<file path="src/rtl/div_issue_if.sv">
// Handshake bundle for the divider issue stage: operand input, divider-side
// operands/result, and the result output register.
interface div_issue_if;
  logic        in_valid;
  logic        in_ready;
  logic [31:0] in_dividend;
  logic [31:0] in_divisor;

  logic        div_run;
  logic [31:0] div_dividend;
  logic [31:0] div_divisor;
  logic        div_ready;
  logic [31:0] div_quotient;
  logic [31:0] div_remainder;

  logic        out_valid;
  logic        out_ready;
  logic [31:0] out_quotient;
  logic [31:0] out_remainder;
  logic        out_divzero;
  logic        out_timeout;

  logic        busy;

  // slave: the issue stage itself
  modport slave (
    input  in_valid, in_dividend, in_divisor,
    output in_ready,
    output div_run, div_dividend, div_divisor,
    input  div_ready, div_quotient, div_remainder,
    output out_valid, out_quotient, out_remainder, out_divzero, out_timeout,
    input  out_ready,
    output busy
  );

  // master: producer, divider and consumer around the issue stage
  modport master (
    output in_valid, in_dividend, in_divisor,
    input  in_ready,
    input  div_run, div_dividend, div_divisor,
    output div_ready, div_quotient, div_remainder,
    input  out_valid, out_quotient, out_remainder, out_divzero, out_timeout,
    output out_ready,
    input  busy
  );
endinterface

</file>
<file path="src/rtl/div_issue.sv">
// Issue stage for a 32-bit sequential divider: operand FIFO, run/wait FSM with
// watchdog, local divide-by-zero resolution and a handshaked result register.
module div_issue #(
  parameter int DEPTH   = 4,
  parameter int TIMEOUT = 64
) (
  input  logic       clk,
  input  logic       rst,
  div_issue_if.slave bus
);

  localparam int AW = $clog2(DEPTH);
  localparam int CW = AW + 1;
  localparam int WW = (TIMEOUT > 2) ? $clog2(TIMEOUT) : 1;

  typedef enum logic [1:0] {IDLE, ISSUE, WAIT, RECOVER} state_t;

  state_t          state, state_nx;
  logic [WW-1:0]   wdog, wdog_nx;

  logic [31:0]     mem_a [DEPTH];
  logic [31:0]     mem_b [DEPTH];
  logic [AW-1:0]   wptr, rptr;
  logic [CW-1:0]   count;
  logic            push, pop, latch;
  logic [31:0]     head_a, head_b;

  logic [31:0]     dd_q, dv_q;
  logic            out_v, out_dz, out_to;
  logic [31:0]     out_q, out_r;

  logic            ld, ld_dz, ld_to;
  logic [31:0]     ld_q, ld_r;
  logic            slot_free;

  // in_ready is a pure function of count, so out_ready never reaches it
  assign bus.in_ready = (count < CW'(DEPTH));
  assign push         = bus.in_valid & bus.in_ready;
  assign head_a       = mem_a[rptr];
  assign head_b       = mem_b[rptr];
  assign slot_free    = ~out_v | bus.out_ready;

  assign bus.div_run       = (state == ISSUE);
  assign bus.div_dividend  = dd_q;
  assign bus.div_divisor   = dv_q;
  assign bus.out_valid     = out_v;
  assign bus.out_quotient  = out_q;
  assign bus.out_remainder = out_r;
  assign bus.out_divzero   = out_dz;
  assign bus.out_timeout   = out_to;
  assign bus.busy          = (count != '0) | (state != IDLE) | out_v;

  always_comb begin
    state_nx = state;
    wdog_nx  = wdog;
    pop      = 1'b0;
    latch    = 1'b0;
    ld       = 1'b0;
    ld_q     = '0;
    ld_r     = '0;
    ld_dz    = 1'b0;
    ld_to    = 1'b0;
    case (state)
      IDLE: begin
        if ((count != '0) && slot_free) begin
          pop = 1'b1;
          if (head_b == '0) begin
            ld    = 1'b1;
            ld_q  = '1;
            ld_r  = head_a;
            ld_dz = 1'b1;
          end else begin
            latch    = 1'b1;
            state_nx = ISSUE;
          end
        end
      end
      ISSUE: begin
        wdog_nx  = '0;
        state_nx = WAIT;
      end
      WAIT: begin
        if (bus.div_ready) begin
          ld       = 1'b1;
          ld_q     = bus.div_quotient;
          ld_r     = bus.div_remainder;
          state_nx = RECOVER;
        end else if (wdog == WW'(TIMEOUT - 1)) begin
          ld       = 1'b1;
          ld_to    = 1'b1;
          state_nx = RECOVER;
        end else begin
          wdog_nx = wdog + 1'b1;
        end
      end
      RECOVER: begin
        // a level-held ready must drop before the next issue can see it
        if (!bus.div_ready) state_nx = IDLE;
      end
      default: state_nx = IDLE;
    endcase
  end

  // storage only; validity is tracked by the pointers
  always_ff @(posedge clk) begin
    if (push) begin
      mem_a[wptr] <= bus.in_dividend;
      mem_b[wptr] <= bus.in_divisor;
    end
  end

  always_ff @(posedge clk or negedge rst) begin
    if (!rst) begin
      state  <= IDLE;
      wdog   <= '0;
      wptr   <= '0;
      rptr   <= '0;
      count  <= '0;
      dd_q   <= '0;
      dv_q   <= '0;
      out_v  <= 1'b0;
      out_q  <= '0;
      out_r  <= '0;
      out_dz <= 1'b0;
      out_to <= 1'b0;
    end else begin
      state <= state_nx;
      wdog  <= wdog_nx;
      if (push) wptr <= wptr + 1'b1;
      if (pop)  rptr <= rptr + 1'b1;
      case ({push, pop})
        2'b10:   count <= count + 1'b1;
        2'b01:   count <= count - 1'b1;
        default: count <= count;
      endcase
      if (latch) begin
        dd_q <= head_a;
        dv_q <= head_b;
      end
      if (ld) begin
        out_v  <= 1'b1;
        out_q  <= ld_q;
        out_r  <= ld_r;
        out_dz <= ld_dz;
        out_to <= ld_to;
      end else if (out_v && bus.out_ready) begin
        out_v <= 1'b0;
      end
    end
  end

endmodule

</file>
<file path="src/flat_wrapper.sv">
// flat-port wrapper written by rule: the top's interface ports become plain ports
module div_issue_flat 
#(
  parameter int DEPTH   = 4,
  parameter int TIMEOUT = 64
)
  (clk, rst, bus_in_valid, bus_in_dividend, bus_in_divisor, bus_in_ready, bus_div_run, bus_div_dividend, bus_div_divisor, bus_div_ready, bus_div_quotient, bus_div_remainder, bus_out_valid, bus_out_quotient, bus_out_remainder, bus_out_divzero, bus_out_timeout, bus_out_ready, bus_busy);
  div_issue_if bus_i ();
  input  logic clk;
  input  logic rst;
  input wire logic [$bits(bus_i.in_valid)-1:0] bus_in_valid;
  input wire logic [$bits(bus_i.in_dividend)-1:0] bus_in_dividend;
  input wire logic [$bits(bus_i.in_divisor)-1:0] bus_in_divisor;
  output wire logic [$bits(bus_i.in_ready)-1:0] bus_in_ready;
  output wire logic [$bits(bus_i.div_run)-1:0] bus_div_run;
  output wire logic [$bits(bus_i.div_dividend)-1:0] bus_div_dividend;
  output wire logic [$bits(bus_i.div_divisor)-1:0] bus_div_divisor;
  input wire logic [$bits(bus_i.div_ready)-1:0] bus_div_ready;
  input wire logic [$bits(bus_i.div_quotient)-1:0] bus_div_quotient;
  input wire logic [$bits(bus_i.div_remainder)-1:0] bus_div_remainder;
  output wire logic [$bits(bus_i.out_valid)-1:0] bus_out_valid;
  output wire logic [$bits(bus_i.out_quotient)-1:0] bus_out_quotient;
  output wire logic [$bits(bus_i.out_remainder)-1:0] bus_out_remainder;
  output wire logic [$bits(bus_i.out_divzero)-1:0] bus_out_divzero;
  output wire logic [$bits(bus_i.out_timeout)-1:0] bus_out_timeout;
  input wire logic [$bits(bus_i.out_ready)-1:0] bus_out_ready;
  output wire logic [$bits(bus_i.busy)-1:0] bus_busy;
  assign bus_i.in_valid = bus_in_valid;
  assign bus_i.in_dividend = bus_in_dividend;
  assign bus_i.in_divisor = bus_in_divisor;
  assign bus_in_ready = bus_i.in_ready;
  assign bus_div_run = bus_i.div_run;
  assign bus_div_dividend = bus_i.div_dividend;
  assign bus_div_divisor = bus_i.div_divisor;
  assign bus_i.div_ready = bus_div_ready;
  assign bus_i.div_quotient = bus_div_quotient;
  assign bus_i.div_remainder = bus_div_remainder;
  assign bus_out_valid = bus_i.out_valid;
  assign bus_out_quotient = bus_i.out_quotient;
  assign bus_out_remainder = bus_i.out_remainder;
  assign bus_out_divzero = bus_i.out_divzero;
  assign bus_out_timeout = bus_i.out_timeout;
  assign bus_i.out_ready = bus_out_ready;
  assign bus_busy = bus_i.busy;
  div_issue #(.DEPTH(DEPTH), .TIMEOUT(TIMEOUT)) u_core (.clk(clk), .rst(rst), .bus(bus_i));
endmodule
</file>
<file path="config.mk">
export PLATFORM = asap7
export DESIGN_NAME = div_issue_flat
export DESIGN_NICKNAME = d
export VERILOG_FILES = /design/src/rtl/div_issue_if.sv /design/src/rtl/div_issue.sv /design/src/flat_wrapper.sv
export SDC_FILE = /design/constraint.sdc
export NUM_CORES = 1
export LEC_CHECK = 0
export ABC_AREA = 1
export ABC_CLOCK_PERIOD_IN_PS = 1018
export BUFFER_PORTS_ARGS = -buffer_cell BUFx2_ASAP7_75t_R
export CAP_MARGIN = 20
export CORE_UTILIZATION = 45
export CORNER = TC
export CTS_BUF_LIST = BUFx8_ASAP7_75t_R
export DETAILED_ROUTE_END_ITERATION = 7
export GPL_TIMING_DRIVEN = 1
export MAX_ROUTING_LAYER = M5
export PLACE_DENSITY = 0.66
export SYNTH_ARGS = -nofsm -noshare
export SYNTH_HDL_FRONTEND = slang
export SYNTH_SLANG_ARGS = --single-unit
</file>
<file path="constraint.sdc">
# times in ps, capacitances in fF
create_clock -name clk -period 1018 [get_ports clk]
set_input_delay 203.6 -clock clk [delete_from_list [all_inputs] [get_ports clk]]
set_output_delay 203.6 -clock clk [all_outputs]
set_load 1 [all_outputs]
</file>
==> results of run 1 <==
-- routing by layer --
layer / routed length [µm] / vias to the layer above
M7: 0 / -
M6: 0 / 0
M5: 253 / 0
M4: 557 / 210
M3: 2510 / 863
M2: 2350 / 9716
M1: - / 6982
-- state kept, by name, summed over array words and instances, names as in the netlist --
register	count
u_core.mem_a	128
u_core.mem_b	128
u_core.bus.div_dividend	32
u_core.bus.div_divisor	32
u_core.bus.out_quotient	32
u_core.bus.out_remainder	32
u_core.wdog	6
u_core.count	3
u_core.rptr	2
u_core.state	2
u_core.wptr	2
u_core.bus.out_divzero	1
u_core.bus.out_timeout	1
u_core.bus.out_valid	1
-- report_power, final --
part           total, mW  switching [mW]  internal (mW)
clock              0.374           0.166          0.207
combinational       1.16           0.633          0.529
sequential          1.03           0.163          0.867
total               2.57           0.963           1.60
-- cells by family (layout without fill, tap and decap cells) --
| group | count (synthesis) | after routing | synth area share |
|---|---|---|---|
| AO/OA/AOI/OAI | 598 | 598 | 0.224 |
| other | 1 | 146 | 0.000160 |
| flip-flops | 402 | 402 | 0.475 |
| AND/OR/NAND/NOR | 709 | 709 | 0.227 |
| XOR/XNOR | 5 | 5 | 0.00293 |
| buffers and inverters | 289 | 525 | 0.0703 |
-- final cells by class --
| cell class | instances | area (µm²) | share of cell area |
|---|---|---|---|
| sequential | 402 | 130 | 0.425 |
| multi-input combinational | 1312 | 124 | 0.406 |
| timing repair buffer | 282 | 21.3 | 0.0696 |
| clock buffer | 61 | 10.7 | 0.0349 |
| inverter | 152 | 6.77 | 0.0221 |
| tie | 146 | 6.39 | 0.0209 |
| tap | 182 | 5.31 | 0.0173 |
| clock inverter | 30 | 1.39 | 0.00453 |
-- cell usage after synthesis (34+ instances only) --
master / n / share of area
NAND2x1: 337 / 0.11
NOR2x1: 319 / 0.10
AO21x1: 262 / 0.084
DFFHQNx1: 256 / 0.27
INVx1: 149 / 0.024
DFFASRHQNx1: 146 / 0.20
OA21x2: 132 / 0.049
OAI21x1: 132 / 0.056
BUFx2: 96 / 0.026
AND3x1: 38 / 0.012
AOI21x1: 36 / 0.015
AOI22x1: 34 / 0.018
-- path summary, 6_finish.rpt --
| kind | end | cells after the start | startpoint |
|---|---|---|---|
| max in group asynchronous | u_core.bus.div_divisor[25]$_DFFE_PN0P_ | 2 | rst |
| hold / removal | u_core.bus.div_divisor[11]$_DFFE_PN0P_ | 1 | u_core.bus.div_divisor[11]$_DFFE_PN0P_ |
| setup reg to reg | u_core.bus.div_divisor[18]$_DFFE_PN0P_ | 14 | u_core.rptr[1]$_DFFE_PN0P_ |
| setup / recovery | u_core.bus.div_divisor[18]$_DFFE_PN0P_ | 14 | u_core.rptr[1]$_DFFE_PN0P_ |
| min in group asynchronous | u_core.bus.out_remainder[18]$_DFFE_PN0P_ | 1 | rst |
| hold reg to reg | u_core.bus.div_divisor[11]$_DFFE_PN0P_ | 1 | u_core.bus.div_divisor[11]$_DFFE_PN0P_ |
-- placed cells by master, fill, tap and decap left out, types with 2 or more instances in the layout --
cell type    instances
AOI21x1             36
XOR2x2               5
DFFASRHQNx1        146
DFFHQNx1           256
OA21x2             132
OAI21x1            132
AND2x2               4
INVx1              175
OR3x1                8
INVx2                3
OR4x1                2
TIEHIx1            146
AND3x1              38
AO21x1             262
BUFx3                9
AOI22x1             34
NOR2x1             319
BUFx8               61
BUFx2              265
INVx3                3
BUFx6f               6
NAND2x1            337
-- through the flow --
stage | area (µm²) | worst slack [ps]
2_1_floorplan | 280 | 583
6_report | 306 | 396
5_1_grt | 306 | 370
3_5_place_dp | 294 | 411
4_1_cts | 306 | 407
3_3_place_gp | 294 | 418
==> impl_metrics.json, run 1 <==
{
  "dr.pass1.iters": 4,
  "cts_max_level": 2,
  "clock.fmax_ghz": 1.61,
  "status": "completed",
  "ys.warnings.count": 1,
  "via_per_inst": 6.92,
  "hold_viol_final": 0,
  "use_m2": 0.232,
  "core_um2": 605,
  "wl_per_cell_um": 2.21,
  "start_util": 0.452,
  "path_common_cell": "NOR2x1",
  "n_antenna_cell": 0,
  "grt_busiest_layer": "M2",
  "fin_crit_sh": 0.611,
  "dp_hpwl_mm": 3.58,
  "die_w_um": 26.7,
  "slew_violations": 0,
  "rsz0062_at_grt": "false",
  "m3_usage": 0.179,
  "finish.utilization": 0.506,
  "max_stage_delay_ps": 114,
  "syn_inst": 2004,
  "tns_ps": 0,
  "grt_max_degree": 130,
  "synth_ff_type": "DFFHQNx1",
  "grt_pass1_vias": 16500,
  "drive_gt1_frac": 0.206,
  "cts_buffers": 50,
  "vdd_drop_max_mv": 3.68,
  "place.port_buffers": 266,
  "tightest_slew_ps": 304,
  "cap_violations": 0,
  "dp_cells": 2476,
  "ios": 267,
  "worst_clock_skew_ps": 6.56,
  "vias": 17800,
  "path_clk_slew_ps": 15,
  "synth.yosys.seq_area_share": 0.475,
  "drc": 0,
  "hp-class": "reg -> reg",
  "layoutNonFillerInstCount": 2567,
  "cts_hold_buf": 0,
  "ys_async_sr_fraction": 0.363,
  "cp-end-kind": "register",
  "total_power_mw": 2.57,
  "timing.slew.headroom": 0.0514,
  "power_density_nw_per_um2": 8380,
  "crit_slowest_cell": "BUFx3",
  "leakagePower_nw": 217,
  "netlist_area_um2": 274,
  "grt.overflow.total": 0,
  "routed_wirelength_mm": 5.67,
  "period_needed_ps": 622,
  "crit_chain": "INVx5 -> BUFx3 -> NOR2x1 -> NOR2x1 -> NOR2x1 -> NOR2x1 -> NAND2x1 -> NOR2x1 -> NAND2x1 -> NOR2x1 -> NOR2x1 -> BUFx3 -> NAND2x1 -> OAI21x1",
  "cp-start-kind": "register",
  "clockRootBuffer": "BUFx8",
  "grt_pass1_wl_mm": 8.76,
  "synthDistinctLibCells": 26,
  "required_ps": 1094,
  "worstPathArrival_ps": 697,
  "die-area_um2": 710,
  "use_m4": 0.0332,
  "criticalPathCategory": "reg -> reg",
  "cts_setup_buffers": 0,
  "syn_area_per_cell_um2": 0.136,
  "path_max_fanout": 72,
  "ys_seq_elements": 402,
  "setup_viol": 0,
  "cts_resized": 0,
  "cts_tree": "built",
  "place.gp.congestion": 0.593,
  "clockBufferDepth": 3,
  "final_antenna_net_count": 0,
  "nets": 2479,
  "grt_usage": 0.125,
  "clock_sinks": 402,
  "rows": 91,
  "crit_family": "buffers and inverters",
  "area_growth_pct": 11.9,
  "die_h_um": 26.7,
  "clk_latency_ps": 88,
  "r2r_slack_ps": 396,
  "path_buf_inv": 3,
  "drt_iter0_drc": 266,
  "fill_cells": 3150,
  "holdWs_ps": 56.4
}
Power figures use the tool's default switching activity.
==> inputs of run 2 (changes only) <==
--- a/config.mk
+++ b/config.mk
@@ -6,7 +6,7 @@
 export NUM_CORES = 1
 export LEC_CHECK = 0
 export ABC_AREA = 1
-export ABC_CLOCK_PERIOD_IN_PS = 1018
+export ABC_CLOCK_PERIOD_IN_PS = 622
 export BUFFER_PORTS_ARGS = -buffer_cell BUFx2_ASAP7_75t_R
 export CAP_MARGIN = 20
 export CORE_UTILIZATION = 45
==> constraint.sdc (replaced) <==
# times in ps, capacitances in fF
create_clock -name clk -period 622 [get_ports clk]
set_input_delay 124.4 -clock clk [delete_from_list [all_inputs] [get_ports clk]]
set_output_delay 124.4 -clock clk [all_outputs]
set_load 1 [all_outputs]
==> impl_metrics.json, run 2 (synthesized netlist as in run 1, its figures left out) <==
{
  "status": "completed",
  "cts_buffers": 49,
  "cp-start-kind": "register",
  "path_max_fanout": 128,
  "n_antenna_cell": 0,
  "max_stage_delay_ps": 88,
  "die-area_um2": 710,
  "routed_wirelength_mm": 5.76,
  "r2r-start": "u_core.rptr[1]$_DFFE_PN0P_",
  "total_power_mw": 4.23,
  "criticalPathCategory": "reg -> reg",
  "nets": 2484,
  "tns_ps": 0,
  "grt.overflow.total": 0,
  "clockBufferDepth": 3,
  "multiInputGateArea_um2": 124,
  "place.port_buffers": 266,
  "place.gp.congestion": 0.593,
  "via_per_inst": 6.97,
  "timing.slew.headroom": 0.153,
  "clk_latency_ps": 87,
  "slew_violations": 0,
  "rsz0062_at_grt": "false",
  "die_h_um": 26.7,
  "wl_m3_mm": 2.59,
  "rows": 91,
  "die_w_um": 26.7,
  "cp-end-kind": "register",
  "clockRootBuffer": "BUFx8",
  "m2Wirelength_mm": 2.42,
  "routed-wl-m4_um": 502,
  "setup_viol": 0,
  "finish.utilization": 0.508,
  "cp-startpoint": "u_core.rptr[1]$_DFFE_PN0P_",
  "hold_viol_final": 0,
  "vias": 17900,
  "cap_violations": 0,
  "grt_max_degree": 130,
  "ios": 267,
  "top_layer_used": "M5",
  "drt_iter0_drc": 257,
  "worst_clock_skew_ps": 5.54,
  "power_density_nw_per_um2": 13700,
  "hp-class": "in -> async",
  "cts_setup_buffers": 0,
  "path_common_cell": "NOR2x1",
  "cts_tree": "built",
  "clock.fmax_ghz": 1.73,
  "dp_hpwl_mm": 3.74,
  "area_growth_pct": 12.5,
  "drive_gt1_frac": 0.211,
  "layout_common_cells": "NAND2x1 (337), NOR2x1 (319), BUFx2 (265)",
  "dr.pass1.iters": 4,
  "core_um2": 605,
  "fill_cells": 3231,
  "tightest_slew_ps": 271,
  "cts_max_level": 2,
  "cts_resized": 0,
  "cts_hold_buf": 0,
  "fin_crit_sh": 0.927,
  "period_needed_ps": 576,
  "final_antenna_net_count": 0,
  "start_util": 0.452,
  "drc": 0,
  "worstPathArrival_ps": 637,
  "required_ps": 682,
  "grt_pass1_vias": 16800,
  "path_clk_slew_ps": 15,
  "clock_sinks": 402,
  "wl_per_cell_um": 2.24,
  "regArea_um2": 130,
  "layout_commonest_cell": "NAND2x1",
  "leakagePower_nw": 221,
  "vdd_drop_max_mv": 4.89,
  "crit_chain": "BUFx6f -> OAI21x1 -> NOR2x1 -> NOR2x1 -> NOR2x1 -> NAND2x1 -> NOR2x1 -> NAND2x1 -> NOR2x1 -> NOR2x1 -> BUFx6f -> NAND2x1 -> OAI21x1",
  "grt_pass1_wl_mm": 8.94,
  "top_regs": "u_core.mem_a: 128 flops, u_core.mem_b: 128 flops",
  "crit_slowest_cell": "BUFx6f",
  "grt_usage": 0.127
}
==> run 2: worst paths after layout <==
path	to	slack, ps	cells after the start
max	u_core.bus.div_dividend[12]$_DFFE_PN0P_	46	13
min	u_core.bus.div_dividend[13]$_DFFE_PN0P_	48	1
max reg2reg	u_core.bus.div_dividend[12]$_DFFE_PN0P_	46	13
min reg2reg	u_core.bus.div_dividend[23]$_DFFE_PN0P_	57	1
max in group asynchronous	u_core.bus.out_quotient[14]$_DFFE_PN0P_	447	2
min in group clk	u_core.bus.out_valid$_DFFE_PN0P_	52	2
==> run 2: power by group <==
| group | switching (mW) | internal, mW | total, mW |
|---|---|---|---|
| combinational | 1.04 | 0.870 | 1.91 |
| clock | 0.275 | 0.354 | 0.629 |
| sequential | 0.271 | 1.42 | 1.69 |
| total | 1.58 | 2.64 | 4.23 |
==> run 2: worst max-delay path, delay by kind of cell, from the launching register on <==
family,cells,cell delay [ps]
flip-flops,1,77
AO/OA/AOI/OAI,2,56
AND/OR/NAND/NOR,9,187
buffers and inverters,2,130
==> run 2: through the flow <==
| stage | cells | instance area (µm²) | hold WS (ps) | setup WS, ps |
|---|---|---|---|---|
| 2_1_floorplan | 2149 | 280 | 54.8 | 240 |
| 3_3_place_gp | 2482 | 295 | 56.5 | 98.0 |
| 3_5_place_dp | 2482 | 295 | 56.7 | 89.5 |
| 4_1_cts | 2573 | 308 | 45.2 | 84.5 |
| 5_1_grt | 2573 | 308 | 39.7 | 49.7 |
| 6_report | 2573 | 308 | 47.8 | 45.5 |
==> run 2: cell type report <==
type	instances	share of cell area
Sequential cell	402	0.423
Multi-Input combinational cell	1312	0.404
Timing Repair Buffer	288	0.0728
Clock buffer	64	0.0364
Inverter	152	0.0220
Tie cell	146	0.0208
Tap cell	182	0.0173
Clock inverter	27	0.00422
==> run 2: per-layer routing <==
layer | GRT usage | vias to the layer above
M7 | - | -
M3 | 0.184 | 824
M4 | 0.0302 | 210
M2 | 0.237 | 9899
M1 | - | 6993
M6 | - | 0
M5 | 0.0277 | 0
==> inputs of run 3 (changes only) <==
--- a/config.mk
+++ b/config.mk
@@ -9,13 +9,13 @@
 export ABC_CLOCK_PERIOD_IN_PS = 622
 export BUFFER_PORTS_ARGS = -buffer_cell BUFx2_ASAP7_75t_R
 export CAP_MARGIN = 20
-export CORE_UTILIZATION = 45
+export CORE_UTILIZATION = 50
 export CORNER = TC
 export CTS_BUF_LIST = BUFx8_ASAP7_75t_R
 export DETAILED_ROUTE_END_ITERATION = 7
 export GPL_TIMING_DRIVEN = 1
 export MAX_ROUTING_LAYER = M5
-export PLACE_DENSITY = 0.66
+export PLACE_DENSITY = 0.72
 export SYNTH_ARGS = -nofsm -noshare
 export SYNTH_HDL_FRONTEND = slang
 export SYNTH_SLANG_ARGS = --single-unit
==> impl_metrics.json, run 3 (synthesized netlist as in run 1, its figures left out) <==
{
  "status": "completed",
  "regArea_um2": 130,
  "required_ps": 683,
  "ios": 267,
  "dp_hpwl_mm": 3.69,
  "drt_iter0_drc": 247,
  "layout_commonest_cell": "NAND2x1",
  "clockRootBuffer": "BUFx8",
  "die-area_um2": 645,
  "multiInputGateArea_um2": 124,
  "area_growth_pct": 12.1,
  "core_um2": 542,
  "place.port_buffers": 266,
  "setup_slack_ps": 52.2,
  "n_antenna_cell": 0,
  "leakagePower_nw": 220,
  "power_density_nw_per_um2": 13700,
  "vias": 18000,
  "cts_setup_buffers": 0,
  "drc": 0,
  "fill_cells": 2856,
  "place.gp.congestion": 0.607,
  "nets": 2485,
  "grt_pass1_wl_mm": 8.84,
  "clk_latency_ps": 88,
  "rsz0062_at_grt": "false",
  "worstPathArrival_ps": 631,
  "vdd_drop_max_mv": 6.84,
  "cts_buffers": 48,
  "tightest_slew_ps": 261,
  "grt.overflow.total": 0,
  "reg2reg_depth": 13,
  "die_w_um": 25.4,
  "hold_viol_final": 0,
  "pre_cts_slack_ps": 91.5,
  "timing.slew.headroom": 0.185,
  "hp-class": "in -> async",
  "path_clk_slew_ps": 16,
  "criticalPathCategory": "reg -> reg",
  "via_per_inst": 7.01,
  "grt_usage": 0.137,
  "finish.utilization": 0.566,
  "cp-end-kind": "register",
  "cp-start-kind": "register",
  "setup_viol": 0,
  "rows": 86,
  "fin_crit_sh": 0.916,
  "slew_violations": 0,
  "cts_hold_buf": 0,
  "tns_ps": 0,
  "wl_per_cell_um": 2.21,
  "grt_pass1_vias": 16900,
  "grt_max_degree": 129,
  "final_antenna_net_count": 0,
  "clockBufferDepth": 3,
  "crit_slowest_cell": "BUFx6f",
  "top_regs": "u_core.mem_a: 128 flops, u_core.mem_b: 128 flops",
  "cts_resized": 0,
  "layout_common_cells": "NAND2x1 (337), NOR2x1 (319), BUFx2 (265)",
  "cap_violations": 0,
  "holdWs_ps": 48.4,
  "crit_chain": "BUFx6f -> OAI21x1 -> NOR2x1 -> NOR2x1 -> NOR2x1 -> NAND2x1 -> NOR2x1 -> NAND2x1 -> NOR2x1 -> NOR2x1 -> BUFx24 -> NAND2x1 -> OAI21x1",
  "max_stage_delay_ps": 83,
  "drive_gt1_frac": 0.209,
  "start_util": 0.505,
  "die_h_um": 25.4,
  "clock.fmax_ghz": 1.76,
  "period_needed_ps": 570,
  "cts_max_level": 2,
  "r2r_slack_ps": 52,
  "cts_tree": "built",
  "clock_sinks": 402,
  "path_max_fanout": 128,
  "worst_clock_skew_ps": 5.79,
  "dr.pass1.iters": 4,
  "path_common_cell": "NOR2x1",
  "routed_wirelength_mm": 5.65
}
[run 3: cell type report]
class	count	share of cell area
sequential	402	0.424
multi-input combinational	1312	0.405
timing repair buffer	290	0.0744
tie	146	0.0208
inverter	152	0.0221
clock buffer	57	0.0325
clock inverter	31	0.00490
tap	172	0.0164
[run 3: path summary, 6_finish.rpt]
path,start,to
min,rst,u_core.bus.out_remainder[13]$_DFFE_PN0P_
max in group asynchronous,rst,u_core.bus.div_divisor[15]$_DFFE_PN0P_
min reg2reg,u_core.bus.div_divisor[22]$_DFFE_PN0P_,u_core.bus.div_divisor[22]$_DFFE_PN0P_
max reg2reg,u_core.rptr[1]$_DFFE_PN0P_,u_core.bus.div_dividend[8]$_DFFE_PN0P_
min in group clk,bus_out_ready,u_core.bus.out_valid$_DFFE_PN0P_
max,u_core.rptr[1]$_DFFE_PN0P_,u_core.bus.div_dividend[8]$_DFFE_PN0P_
[run 3: layer usage]
metal  global-route usage  vias to the layer above  wire [µm]
M1                      -                     6993          -
M2                  0.254                     9774       2250
M3                  0.200                      970       2560
M4                 0.0354                      221        599
M5                 0.0285                        0        233
M6                      -                        0          0
M7                      -                        -          0
[run 3: stage by stage]
step | instance area (µm²) | cells | power (mW)
floorplan | 280 | 2149 | 3.34
global placement | 295 | 2474 | 3.60
detailed placement | 295 | 2474 | 3.62
CTS | 307 | 2562 | 4.21
global route | 307 | 2562 | 4.35
finish | 307 | 2562 | 4.19
[run 3: critical path, delay by kind of cell, from the launching register on]
| kind | cells | cell delay, ps |
|---|---|---|
| flip-flops | 1 | 77 |
| buffers and inverters | 2 | 122 |
| AND/OR/NAND/NOR | 9 | 189 |
| AO/OA/AOI/OAI | 2 | 57 |
[run 3: power breakdown]
group          switching, mW  internal [mW]  total [mW]  leakage (nW)
Combinational           1.03          0.872        1.91           122
Sequential             0.273           1.42        1.69          83.4
Clock                  0.271          0.319       0.590          14.7
Total                   1.58           2.61        4.19           220
